===== src/rtl/siso_shift_sequencer.sv =====
// Serialises a parallel word LSB-first through an external SISO DFF chain and reassembles it.
// Optional loopback compare against a shadow copy of the word: define SISO_LOOPBACK_CHECK_EN.
module siso_shift_sequencer #(
    parameter int WIDTH       = 8,
    parameter int CHAIN_DEPTH = 4
) (
    input  logic             clk,
    input  logic             rst_n,
    input  logic             in_valid,
    output logic             in_ready,
    input  logic [WIDTH-1:0] in_data,
    output logic             sr_serial_in,
    input  logic             sr_serial_out,
    output logic             out_valid,
    input  logic             out_ready,
    output logic [WIDTH-1:0] out_data,
    output logic             busy,
    output logic             err
);

    localparam int CW = $clog2(WIDTH + CHAIN_DEPTH + 1);
    localparam logic [CW-1:0] LAST = CW'(WIDTH + CHAIN_DEPTH - 1);
    localparam logic [CW-1:0] W_C  = CW'(WIDTH);
    localparam logic [CW-1:0] D_C  = CW'(CHAIN_DEPTH);

    typedef enum logic [1:0] {
        IDLE = 2'd0,
        RUN  = 2'd1,
        DONE = 2'd2
    } state_t;

    state_t           state;
    state_t           state_nx;
    logic [CW-1:0]    cnt;
    logic [WIDTH-1:0] tx;
    logic [WIDTH-1:0] rx;
    logic [WIDTH:0]   rx_cat;
    logic             accept;
    logic             running;

    assign rx_cat   = {sr_serial_out, rx};
    assign out_data = rx;

    always_ff @(posedge clk or negedge rst_n) begin
        if (!rst_n) begin
            state <= IDLE;
        end else begin
            state <= state_nx;
        end
    end

    always_comb begin
        state_nx     = state;
        in_ready     = 1'b0;
        out_valid    = 1'b0;
        busy         = 1'b0;
        sr_serial_in = 1'b0;
        accept       = 1'b0;
        running      = 1'b0;
        unique case (state)
            IDLE: begin
                in_ready = 1'b1;
                if (in_valid) begin
                    accept   = 1'b1;
                    state_nx = RUN;
                end
            end
            RUN: begin
                busy         = 1'b1;
                running      = 1'b1;
                sr_serial_in = (cnt < W_C) & tx[0];
                if (cnt == LAST) begin
                    state_nx = DONE;
                end
            end
            DONE: begin
                busy      = 1'b1;
                out_valid = 1'b1;
                if (out_ready) begin
                    state_nx = IDLE;
                end
            end
            default: begin
                state_nx = IDLE;
            end
        endcase
    end

    // Capture waits CHAIN_DEPTH cycles so stale chain contents never reach rx.
    always_ff @(posedge clk or negedge rst_n) begin
        if (!rst_n) begin
            cnt <= '0;
            tx  <= '0;
            rx  <= '0;
        end else if (accept) begin
            cnt <= '0;
            tx  <= in_data;
        end else if (running) begin
            cnt <= cnt + 1'b1;
            tx  <= tx >> 1;
            if (cnt >= D_C) begin
                rx <= rx_cat[WIDTH:1];
            end
        end
    end

`ifdef SISO_LOOPBACK_CHECK_EN
    logic [WIDTH-1:0] shadow;

    always_ff @(posedge clk or negedge rst_n) begin
        if (!rst_n) begin
            shadow <= '0;
        end else if (accept) begin
            shadow <= in_data;
        end
    end

    assign err = out_valid & (rx != shadow);
`else
    assign err = 1'b0;
`endif

endmodule


===== config.mk =====
export PLATFORM = asap7
export DESIGN_NAME = siso_shift_sequencer
export DESIGN_NICKNAME = d
export VERILOG_FILES = /design/src/rtl/siso_shift_sequencer.sv
export SDC_FILE = /design/constraint.sdc
export NUM_CORES = 1
export LEC_CHECK = 0
export ABC_AREA = 1
export BUFFER_PORTS_ARGS = -buffer_cell BUFx2_ASAP7_75t_R
export CAP_MARGIN = 0
export CORE_UTILIZATION = 40
export CORNER = TC
export CTS_CLUSTER_DIAMETER = 20
export DETAILED_ROUTE_END_ITERATION = 8
export PLACE_DENSITY = 0.73
export SLEW_MARGIN = 20
export SYNTH_ARGS = -nofsm -noshare
export SYNTH_HDL_FRONTEND = slang
export SYNTH_SLANG_ARGS = --single-unit

===== constraint.sdc =====
# times in ps, capacitances in fF
create_clock -name clk -period 390 [get_ports clk]
set_clock_uncertainty 10 [all_clocks]
set_input_delay 39 -clock clk [delete_from_list [all_inputs] [get_ports clk]]
set_output_delay 39 -clock clk [all_outputs]
set_load 2 [all_outputs]

Yosys cells after proc, flatten, opt, wreduce, memory -nomap -nowiden --
Index checks and enable logic that the tools add are counted.
Operators by class: add/sub/neg operators 1, magnitude comparators 2, equality and inequality tests 6, muxes and demuxes 15, bitwise operators 2, reductions and logical operators 5
Operators by type and width (count):
- $mux 8 | 2
- $mux 4 | 2
- $mux 1 | 7
- $mux 2 | 3
- $ne 2x2->1 const B | 3
- $pmux 2 s3 | 1
- $reduce_and 3->1 | 2
- $add 4x1->4 const B | 1
- $eq 4x4->1 const B | 1
- $ge 4x3->1 const B | 1
- $lt 4x4->1 const B | 1
- $eq 2x1->1 const B | 1
- $eq 2x2->1 const B | 1
- $logic_not 2->1 | 1
- $reduce_bool 2->1 | 1
- $reduce_or 2->1 | 1
- $and 1x1->1 | 1
- $not 1->1 | 1
Storage, ports and cells: register bits after elaboration 22, input bits 13, output and inout bits 13

Longest topological paths before layout --
Gate-level depths: netlist of the first run.
word-level depth 4, gate-level depth with buffers 7, depth with buffers taken out 5

Least setup slack after synthesis of the first run --
No wires, ideal clock.
path kind reg2reg, from reg state[1], to reg rx[6], in the netlist out_data[6], data arrival time 192.6 ps, path slack 158.9 ps, cell stages (with the launch flop) 8, period minus slack after synthesis 231.1 ps, path through DFFASRHQNx1 > BUFx6f > INVx5 > NOR2x2 > NAND2x2 > BUFx12f > NAND2x2 > OAI21x1
Between the ends: cells in the longest elaborated chain, start to end 4, elaborated cells between the ends (all ways) 6, those cells by class eq/ne (1); mux (2); bitwise (1); reduce/logical (2)
Ends and longest elaborated chain:
- from (decl) | line 32 | state_t state;
- from (signal assigned) | line 48 | state <= state_nx;
- $logic_not 2->1 | line 60 | unique case (state)
- $mux 1 | line 60
- $not 1->1 (no source line)
- $reduce_and 3->1 (no source line) (*)
- to (signal assigned) | line 102 | rx <= rx_cat[WIDTH:1];
- to (decl) | line 36 | logic [WIDTH-1:0] rx;
Mark *: on every way between the ends. The rest lies on a longest branch, timed or not. A chain may end at the register's enable or synchronous reset.

Worst setup path after layout of the first run --
from reg state[1], to out busy
Between the ends: cells in the longest elaborated chain, start to end 3, elaborated cells between the ends (all ways) 4, those cells by class eq/ne (2); mux (1); reduce/logical (1)
Ends and longest elaborated chain:
- $eq 2x2->1 or $eq 2x1->1 (tied branches) | line 60
- $reduce_or 2->1 (no source line) (*)
- $mux 1 (*) | line 60
- to (decl) | line 17 | output logic busy,
Marks and branches as above.

==> impl_metrics.env, run 1 <==
export IMPL_drtIter0Drc=31
export IMPL_powerDensity_mw_per_mm2=14600
export IMPL_ys_types=26
export IMPL_relSlewSlack_pct=69.3
export IMPL_finalCritPeriodShare_pct=77.9
export IMPL_grt_pass1_vias=1181
export IMPL_design_area_um2=23.0
export IMPL_vias=1153
export IMPL_place_ws_ps=108
export IMPL_layout_drive_gt1_share_pct=28.0
export IMPL_critPathKind="flop to output pin"
export IMPL_critPathLaunchType="flop"
export IMPL_arrival_ps=255
export IMPL_synth_cells=128
export IMPL_synth_seq_cells=22
export IMPL_cts_max_path_buffers=2
export IMPL_grt_first_pass_wirelength_um=506
export IMPL_critical_path_max_stage_delay_ps=103
export IMPL_clk_pin_slew_ps=37
export IMPL_placed_area_um2=21.8
export IMPL_critPathSlowestCell="DFFASRHQNx1"
export IMPL_cts_setup_buffers=0
export IMPL_mostFrequentLayoutCells="BUFx2 (37), NAND2x1 (27), INVx1 (22), DFFASRHQNx1 (22), TIEHIx1 (22)"
export IMPL_worst_ir_drop_vdd_mv=3.05
export IMPL_gp_congestion=0.523
export IMPL_start_util_pct=42.1
export IMPL_syn_to_final_growth_pct=24.8
export IMPL_tightestPinTransition_ps=98.4
export IMPL_antenna_left=0
export IMPL_avgSynthCellArea_um2=0.144
export IMPL_num_antenna_cells=0
export IMPL_wl_um=299
export IMPL_max_freq_mhz=3290
export IMPL_drv_slew=0
export IMPL_crit_chain="INVx5, NOR2x2, OR2x2, BUFx2"
export IMPL_pin_count=26
export IMPL_drv_cap=0
export IMPL_post_route_drc_count=0
export IMPL_finalSetupViolCount=0
export IMPL_status="finished clean"
export IMPL_fp_dieW_um=8.78
export IMPL_period_minus_slack_ps=304
export IMPL_num_nets_final=196
export IMPL_finalHoldViolCount=0
export IMPL_wl_m3_um=148
export IMPL_clock_sinks=22
export IMPL_grt_max_degree=23
export IMPL_cp_max_fo=8
export IMPL_crit_family="flip-flops"
export IMPL_routed_wl_m4_um=29
export IMPL_ys_warnings_count=1
export IMPL_drt_m2_wl_um=111
export IMPL_synthArstFlopShare_pct=100
export IMPL_viasPerCell=5.01
export IMPL_path_buf_inv=2
export IMPL_tritoncts="built"
export IMPL_netlist_area_um2=18.4
export IMPL_post_route_util_pct=52.5
export IMPL_die_area_um2=77.1
export IMPL_mostFrequentLayoutCell="BUFx2"
export IMPL_drtPass1Iterations=4
export IMPL_hold_ws_ps=1.55
export IMPL_cts_root_buffer="BUFx2"
export IMPL_finalSetupTns_ps=0
export IMPL_end_kind="output pin"
export IMPL_dp_hpwl_um=237
export IMPL_seq_area_frac_synth_pct=45.3
export IMPL_hold_class="input port to async pin"
export IMPL_p_leak_nw=13.9
export IMPL_grt_total_usage_pct=5.09
export IMPL_worstPathRequired_ps=341
export IMPL_port_buffers=24
export IMPL_synthFlopType="DFFASRHQNx1"
export IMPL_cts_buffers=3
export IMPL_core_area_um2=43.7
export IMPL_die_h_um=8.78
export IMPL_wire_per_inst_um=1.30
export IMPL_fin_ws_ps=86.3
export IMPL_rsz0062_at_grt="false"
export IMPL_placementRows=24
export IMPL_h_tree_depth=1
export IMPL_clk_latency_ps=48
export IMPL_grt_ovfl_total=0
## final cells by class
class	count	area, um^2
Multi-Input combinational cell	76	8.28
Sequential cell	22	8.34
Clock buffer	4	0.394
Tap cell	48	1.40
Fill cell	230	20.8
Tie cell	23	1.01
Timing Repair Buffer	34	2.48
Inverter	23	1.06
## worst reg2reg max path, stage by stage (launching register included)
cell,delay [ps]
DFFASRHQNx1,103
INVx5,21
NOR2x2,27
NAND2x2,59
NOR2x1,30
AOI21x1,17
## state kept, by name, indices dropped and copies added (netlist names)
name,count
out_data,8
state,2
cnt,4
tx,8
## power by group
group          switching, mW  internal [mW]
sequential            0.0260         0.0990
combinational          0.106         0.0675
clock                 0.0202         0.0166
## synth_stat cells, drive strengths merged (2+ instances only)
cell type / n / area share, %
DFFASRHQN: 22 / 45
NAND2: 31 / 16
NOR2: 11 / 5.5
OAI21: 8 / 5.1
AO21: 2 / 0.95
BUF: 5 / 3.4
NAND3: 5 / 4.4
OR2: 2 / 0.95
AND3: 2 / 0.95
OAI22: 3 / 2.4
INV: 23 / 5.8
AOI21: 4 / 2.5
NOR3: 2 / 1.7
## stage by stage
step	power, mW	instances
after floorplan	0.280	149
after global placement	0.297	216
after detailed placement	0.301	216
after CTS	0.338	229
after global routing	0.350	230
final	0.336	230
## per-layer routing
layer / vias to the layer above / global-route usage [%] / part of all wire (%)
M7: - / 0 / 0
M1: 471 / - / -
M5: 0 / 1.74 / 3.0
M4: 10 / 2.04 / 9.7
M3: 57 / 9.98 / 49
M6: 0 / 0 / 0
M2: 615 / 11.1 / 37
## timing repair
action                                 4_1_cts  5_1_grt
endpoints found under the hold margin       30        1
gates resized for setup                      0        0
hold buffers                                 9        1
## path summary, 6_finish.rpt
check / startpoint / endpoint / slack [ps] / cells past startpoint
worst max-delay path: state[1] / busy / 86 / 4
worst min-delay path: rst_n / out_data[7] / 2 / 2
worst max register to register: state[1] / out_data[7] / 105 / 5
worst min register to register: out_data[5] / out_data[4] / 42 / 1
max in group asynchronous: rst_n / cnt[3] / 341 / 2
min in group clk: out_ready / state[1] / 2 / 3
## kinds of logic (layout without fill, tap and decap cells)
family,count (synthesis),after routing,share of synthesized area (%)
and+or+nand+nor,55,55,30.5
buffers and inverters,28,61,9.19
DFF,22,22,45.3
AOI/OAI and AO/OA,19,19,12.8
other,2,23,0.475
xor gates and xnor gates,2,2,1.74
Power figures use the tool's default switching activity.
==> run 2: changes to the inputs <==
Settings changed: PLACE_DENSITY 0.73 to 0.75.
Clock period 390 ps to 270 ps, I/O delays scaled along.
==> run 2 against run 1 <==
  * Die area unchanged
  * Wire length increased by 6.0%
  * Clock power increased by 44%
  * First-iteration DRC count decreased by 13%
  * Critical path depth unchanged
  * Sequential power increased by 41%
  * Flip-flop and latch count unchanged
  * Cell count increased by 6.1%
  * Register-to-register slack got worse by 88 ps
  * Setup slack got worse by 77 ps
  * Design area increased by 5.1%
==> impl_metrics.env, run 2 (synthesized netlist as in run 1, its figures left out) <==
export IMPL_clock_sinks=22
export IMPL_mostFrequentLayoutCell="BUFx2"
export IMPL_fillers=223
export IMPL_drtIter0Drc=27
export IMPL_clk_pin_slew_ps=39
export IMPL_syn_to_final_growth_pct=31.1
export IMPL_p_leak_nw=15.7
export IMPL_mostFrequentLayoutCells="BUFx2 (43), NAND2x1 (27), DFFASRHQNx1 (22), TIEHIx1 (22), INVx1 (21)"
export IMPL_design_area_um2=24.1
export IMPL_port_buffers=24
export IMPL_hold_ws_ps=2.12
export IMPL_dp_hpwl_um=236
export IMPL_drt_m2_wl_um=120
export IMPL_relSlewSlack_pct=69.3
export IMPL_end_kind="output pin"
export IMPL_total_power_uw=501
export IMPL_finalCritPeriodShare_pct=96.6
export IMPL_worst_ir_drop_vdd_mv=4.21
export IMPL_max_freq_mhz=3830
export IMPL_gp_congestion=0.538
export IMPL_grt_pass1_vias=1213
export IMPL_finalSetupTns_ps=0
export IMPL_drv_cap=0
export IMPL_period_minus_slack_ps=261
export IMPL_grt_first_pass_wirelength_um=527
export IMPL_grt_ovfl_total=0
export IMPL_tritoncts="built"
export IMPL_post_route_drc_count=0
export IMPL_finalSetupViolCount=0
export IMPL_die_h_um=8.78
export IMPL_placementRows=24
export IMPL_wire_per_inst_um=1.30
export IMPL_num_nets_final=210
export IMPL_clk_latency_ps=48
export IMPL_grt_max_degree=23
export IMPL_critPathLaunchType="flop"
export IMPL_tightestPinTransition_ps=98.3
export IMPL_fp_dieW_um=8.78
export IMPL_status="finished clean"
export IMPL_worstPathRequired_ps=233
export IMPL_vias=1252
export IMPL_powerDensity_mw_per_mm2=20800
export IMPL_antenna_left=0
export IMPL_core_area_um2=43.7
export IMPL_cp_max_fo=4
export IMPL_routed_wl_m4_um=36
export IMPL_cts_max_path_buffers=2
export IMPL_layout_drive_gt1_share_pct=33.7
export IMPL_rsz0062_at_grt="false"
export IMPL_cts_buffers=3
export IMPL_wl_m3_um=155
export IMPL_hold_class="input port to flop"
export IMPL_drtPass1Iterations=2
export IMPL_arrival_ps=224
export IMPL_placed_area_um2=22.0
export IMPL_finalHoldViolCount=0
export IMPL_cts_root_buffer="BUFx2"
export IMPL_drv_slew=0
export IMPL_top_layer_used="M5"
export IMPL_critPathKind="flop to output pin"
export IMPL_pin_count=26
export IMPL_viasPerCell=5.13
export IMPL_start_util_pct=42.1
export IMPL_grt_total_usage_pct=5.25
export IMPL_wl_um=317
export IMPL_h_tree_depth=1
export IMPL_die_area_um2=77.1
export IMPL_num_antenna_cells=0
## run 2: changes by cell type in the layout (fill, tap and decap cells not counted)
cell   change
INVx1      -1
BUFx2      +6
BUFx3      +8
INVx3      +1
## run 2: cell type report
type	count	area, um^2	share of cell area, %
clock buffers	4	0.394	1.63
multi-input cells	76	8.28	34.3
repair buffers	48	3.62	15.0
inverters	23	1.09	4.53
well taps	48	1.40	5.80
tie cells	23	1.01	4.17
flip-flops and latches	22	8.34	34.6
## run 2: where the power goes
part / internal [mW] / switching, mW / total (mW)
clock: 0.0239 / 0.0291 / 0.0530
sequential: 0.143 / 0.0332 / 0.176
combinational: 0.110 / 0.163 / 0.272
## run 2: per-layer routing
| layer | track usage, % | vias to the layer above |
|---|---|---|
| M7 | 0 | - |
| M6 | 0 | 0 |
| M5 | 1.07 | 0 |
| M4 | 2.41 | 7 |
| M3 | 10.3 | 76 |
| M2 | 11.8 | 670 |
| M1 | - | 499 |
## run 2: critical path: stages, from the launching register on
cell and delay, ps:
DFFASRHQNx1 84, BUFx3 32, NOR2x1 15, OR2x2 24, BUFx2 21
## run 2: worst paths after layout
| kind | from | endpoint | slack (ps) | cells after the start |
|---|---|---|---|---|
| worst max-delay path | state[1] | busy | 9 | 4 |
| worst min-delay path | in_data[1] | tx[1] | 2 | 4 |
| worst max register to register | state[1] | tx[7] | 17 | 4 |
| worst min register to register | out_data[5] | out_data[4] | 41 | 1 |
| max in group asynchronous | rst_n | tx[4] | 215 | 3 |
| min in group asynchronous | rst_n | out_data[7] | 5 | 3 |
## run 2: per-stage QoR
stage	util, %	worst slack (ps)	instances
finish	55.2	9.07	244
global route	55.2	2.64	244
CTS	54.0	4.10	238
detailed placement	50.3	32.0	218
global placement	50.3	34.9	218
floorplan	-	38.9	149
## run 2: timing repair
item                                   in CTS  in global routing
setup endpoints to repair                   2                  2
hold buffers                               14                  2
gates resized for setup                     1                  1
endpoints found under the hold margin      33                  2
setup buffers                               3                  4
cloned                                      0                  0
pin swaps                                   0                  1
==> run 3: changes to the inputs <==
Settings changed: BUFFER_PORTS_ARGS -buffer_cell BUFx2_ASAP7_75t_R to -buffer_cell BUFx4_ASAP7_75t_R.
==> run 3 against run 2 <==
  * First-iteration DRC count down 37%
  * Critical path depth up 1
  * Cell count down 1.6%
  * Largest cell class unchanged
==> impl_metrics.env, run 3 (synthesized netlist as in run 1, its figures left out) <==
export IMPL_clock_sinks=22
export IMPL_num_nets_final=206
export IMPL_grt_util_m2_pct=11.6
export IMPL_wl_um=309
export IMPL_dp_hpwl_um=242
export IMPL_p_leak_nw=16.9
export IMPL_tritoncts="built"
export IMPL_antenna_left=0
export IMPL_viasPerCell=5.05
export IMPL_mostFrequentLayoutCells="NAND2x1 (27), BUFx4 (23), DFFASRHQNx1 (22), TIEHIx1 (22), INVx1 (21)"
export IMPL_fp_dieW_um=8.78
export IMPL_mostFrequentLayoutCell="NAND2x1"
export IMPL_cp_max_fo=5
export IMPL_crit_chain="BUFx6f, INVx5, NOR2x2, AND3x1, BUFx4"
export IMPL_h_tree_depth=1
export IMPL_clk_pin_slew_ps=38
export IMPL_pin_count=26
export IMPL_fin_ws_ps=7.93
export IMPL_core_area_um2=43.7
export IMPL_cts_max_path_buffers=2
export IMPL_grt_pass1_vias=1212
export IMPL_multi_input_area_um2=8.28
export IMPL_finalSetupViolCount=0
export IMPL_cts_buffers=3
export IMPL_tightestPinTransition_ps=97.5
export IMPL_clkPwrFrac_pct=10.2
export IMPL_place_ws_ps=32.2
export IMPL_syn_to_final_growth_pct=33.6
export IMPL_port_buffers=24
export IMPL_critPathSlowestCell="DFFASRHQNx1"
export IMPL_p_sw_share_pct=43.5
export IMPL_status="finished clean"
export IMPL_vias=1213
export IMPL_die_h_um=8.78
export IMPL_grt_ovfl_total=0
export IMPL_critPathKind="flop to output pin"
export IMPL_finalCritPeriodShare_pct=97.1
export IMPL_cts_root_buffer="BUFx2"
export IMPL_sequentialPowerShare_pct=33.8
export IMPL_fillers=209
export IMPL_placed_area_um2=22.8
export IMPL_grt_total_usage_pct=5.35
export IMPL_wire_per_inst_um=1.29
export IMPL_p_switching_uw=225
export IMPL_post_route_util_pct=56.2
export IMPL_worst_ir_drop_vdd_mv=4.17
export IMPL_placementRows=24
export IMPL_post_route_drc_count=0
export IMPL_use_m3_pct=10.5
export IMPL_die_area_um2=77.1
export IMPL_seqCellArea_um2=8.34
export IMPL_drv_cap=0
export IMPL_intPower_uw=292
export IMPL_worstPathRequired_ps=233
export IMPL_finalSetupTns_ps=0
export IMPL_arrival_ps=225
export IMPL_busiest_layer="M2"
export IMPL_start_util_pct=42.1
export IMPL_total_power_uw=518
export IMPL_gp_congestion=0.511
export IMPL_period_minus_slack_ps=262
export IMPL_finalHoldViolCount=0
export IMPL_layout_drive_gt1_share_pct=32.3
export IMPL_clk_latency_ps=48
export IMPL_use_m4_pct=2.41
export IMPL_pwr_share_comb_pct=56.0
export IMPL_num_antenna_cells=0
export IMPL_grt_first_pass_wirelength_um=530
export IMPL_hold_class="input port to flop"
export IMPL_powerDensity_mw_per_mm2=21100
export IMPL_drtIter0Drc=17
export IMPL_end_kind="output pin"
export IMPL_critical_path_max_stage_delay_ps=70
export IMPL_critPathLaunchType="flop"
export IMPL_relSlewSlack_pct=69.5
export IMPL_drtPass1Iterations=2
export IMPL_design_area_um2=24.6
export IMPL_rsz0062_at_grt="false"
export IMPL_max_freq_mhz=3820
export IMPL_grt_max_degree=23
export IMPL_drv_slew=0
-- run 3: routing by layer --
| metal | routed length [um] | vias to the layer above | part of all wire [%] |
|---|---|---|---|
| M7 | 0 | - | 0 |
| M5 | 6 | 0 | 1.9 |
| M3 | 153 | 46 | 50 |
| M4 | 28 | 10 | 9.1 |
| M1 | - | 491 | - |
| M6 | 0 | 0 | 0 |
| M2 | 121 | 666 | 39 |
-- run 3: cell type report --
cell class | count | area share [%]
tie | 23 | 4.09
clock buffer | 4 | 1.60
timing repair buffer | 44 | 16.6
inverter | 23 | 4.39
tap | 48 | 5.69
multi-input combinational | 76 | 33.7
sequential | 22 | 33.9
-- run 3: critical path: cells and delay by family, from the launching register on --
family	cells	cell delay, ps
and+or+nand+nor	2	48
buffers and inverters	3	58
DFF	1	70
-- run 3: repair_timing --
action                                 in CTS  in global routing
endpoints found under the hold margin      32                  1
hold buffers                               12                  1
pin swaps                                   0                  1
gates resized for setup                     1                  1
setup buffers                               4                  1
setup endpoints to repair                   2                  1
-- run 3: worst paths after layout --
kind / from / to / slack (ps) / cells after the start
max: state[1] / sr_serial_in / 8 / 5
min: in_data[7] / tx[7] / 3 / 4
max reg2reg: state[1] / out_data[7] / 20 / 6
min reg2reg: out_data[4] / out_data[3] / 42 / 1
max in group asynchronous: rst_n / state[1] / 211 / 3
min in group asynchronous: rst_n / out_data[7] / 11 / 3
-- run 3: stage by stage --
step	hold slack [ps]	cells
final	2.61	240
after CTS	0.233	238
after detailed placement	28.6	219
after floorplan	-4.16	149
after global placement	28.6	219
after global routing	1.45	240
-- run 3: power by group through the flow --
stage,clock network (mW),registers [mW],logic (mW)
final,0.0530,0.175,0.290
after global routing,0.0572,0.177,0.305
after CTS,0.0543,0.175,0.289
after detailed placement,0,0.180,0.277
after global placement,0,0.179,0.272
after floorplan,0,0.178,0.227
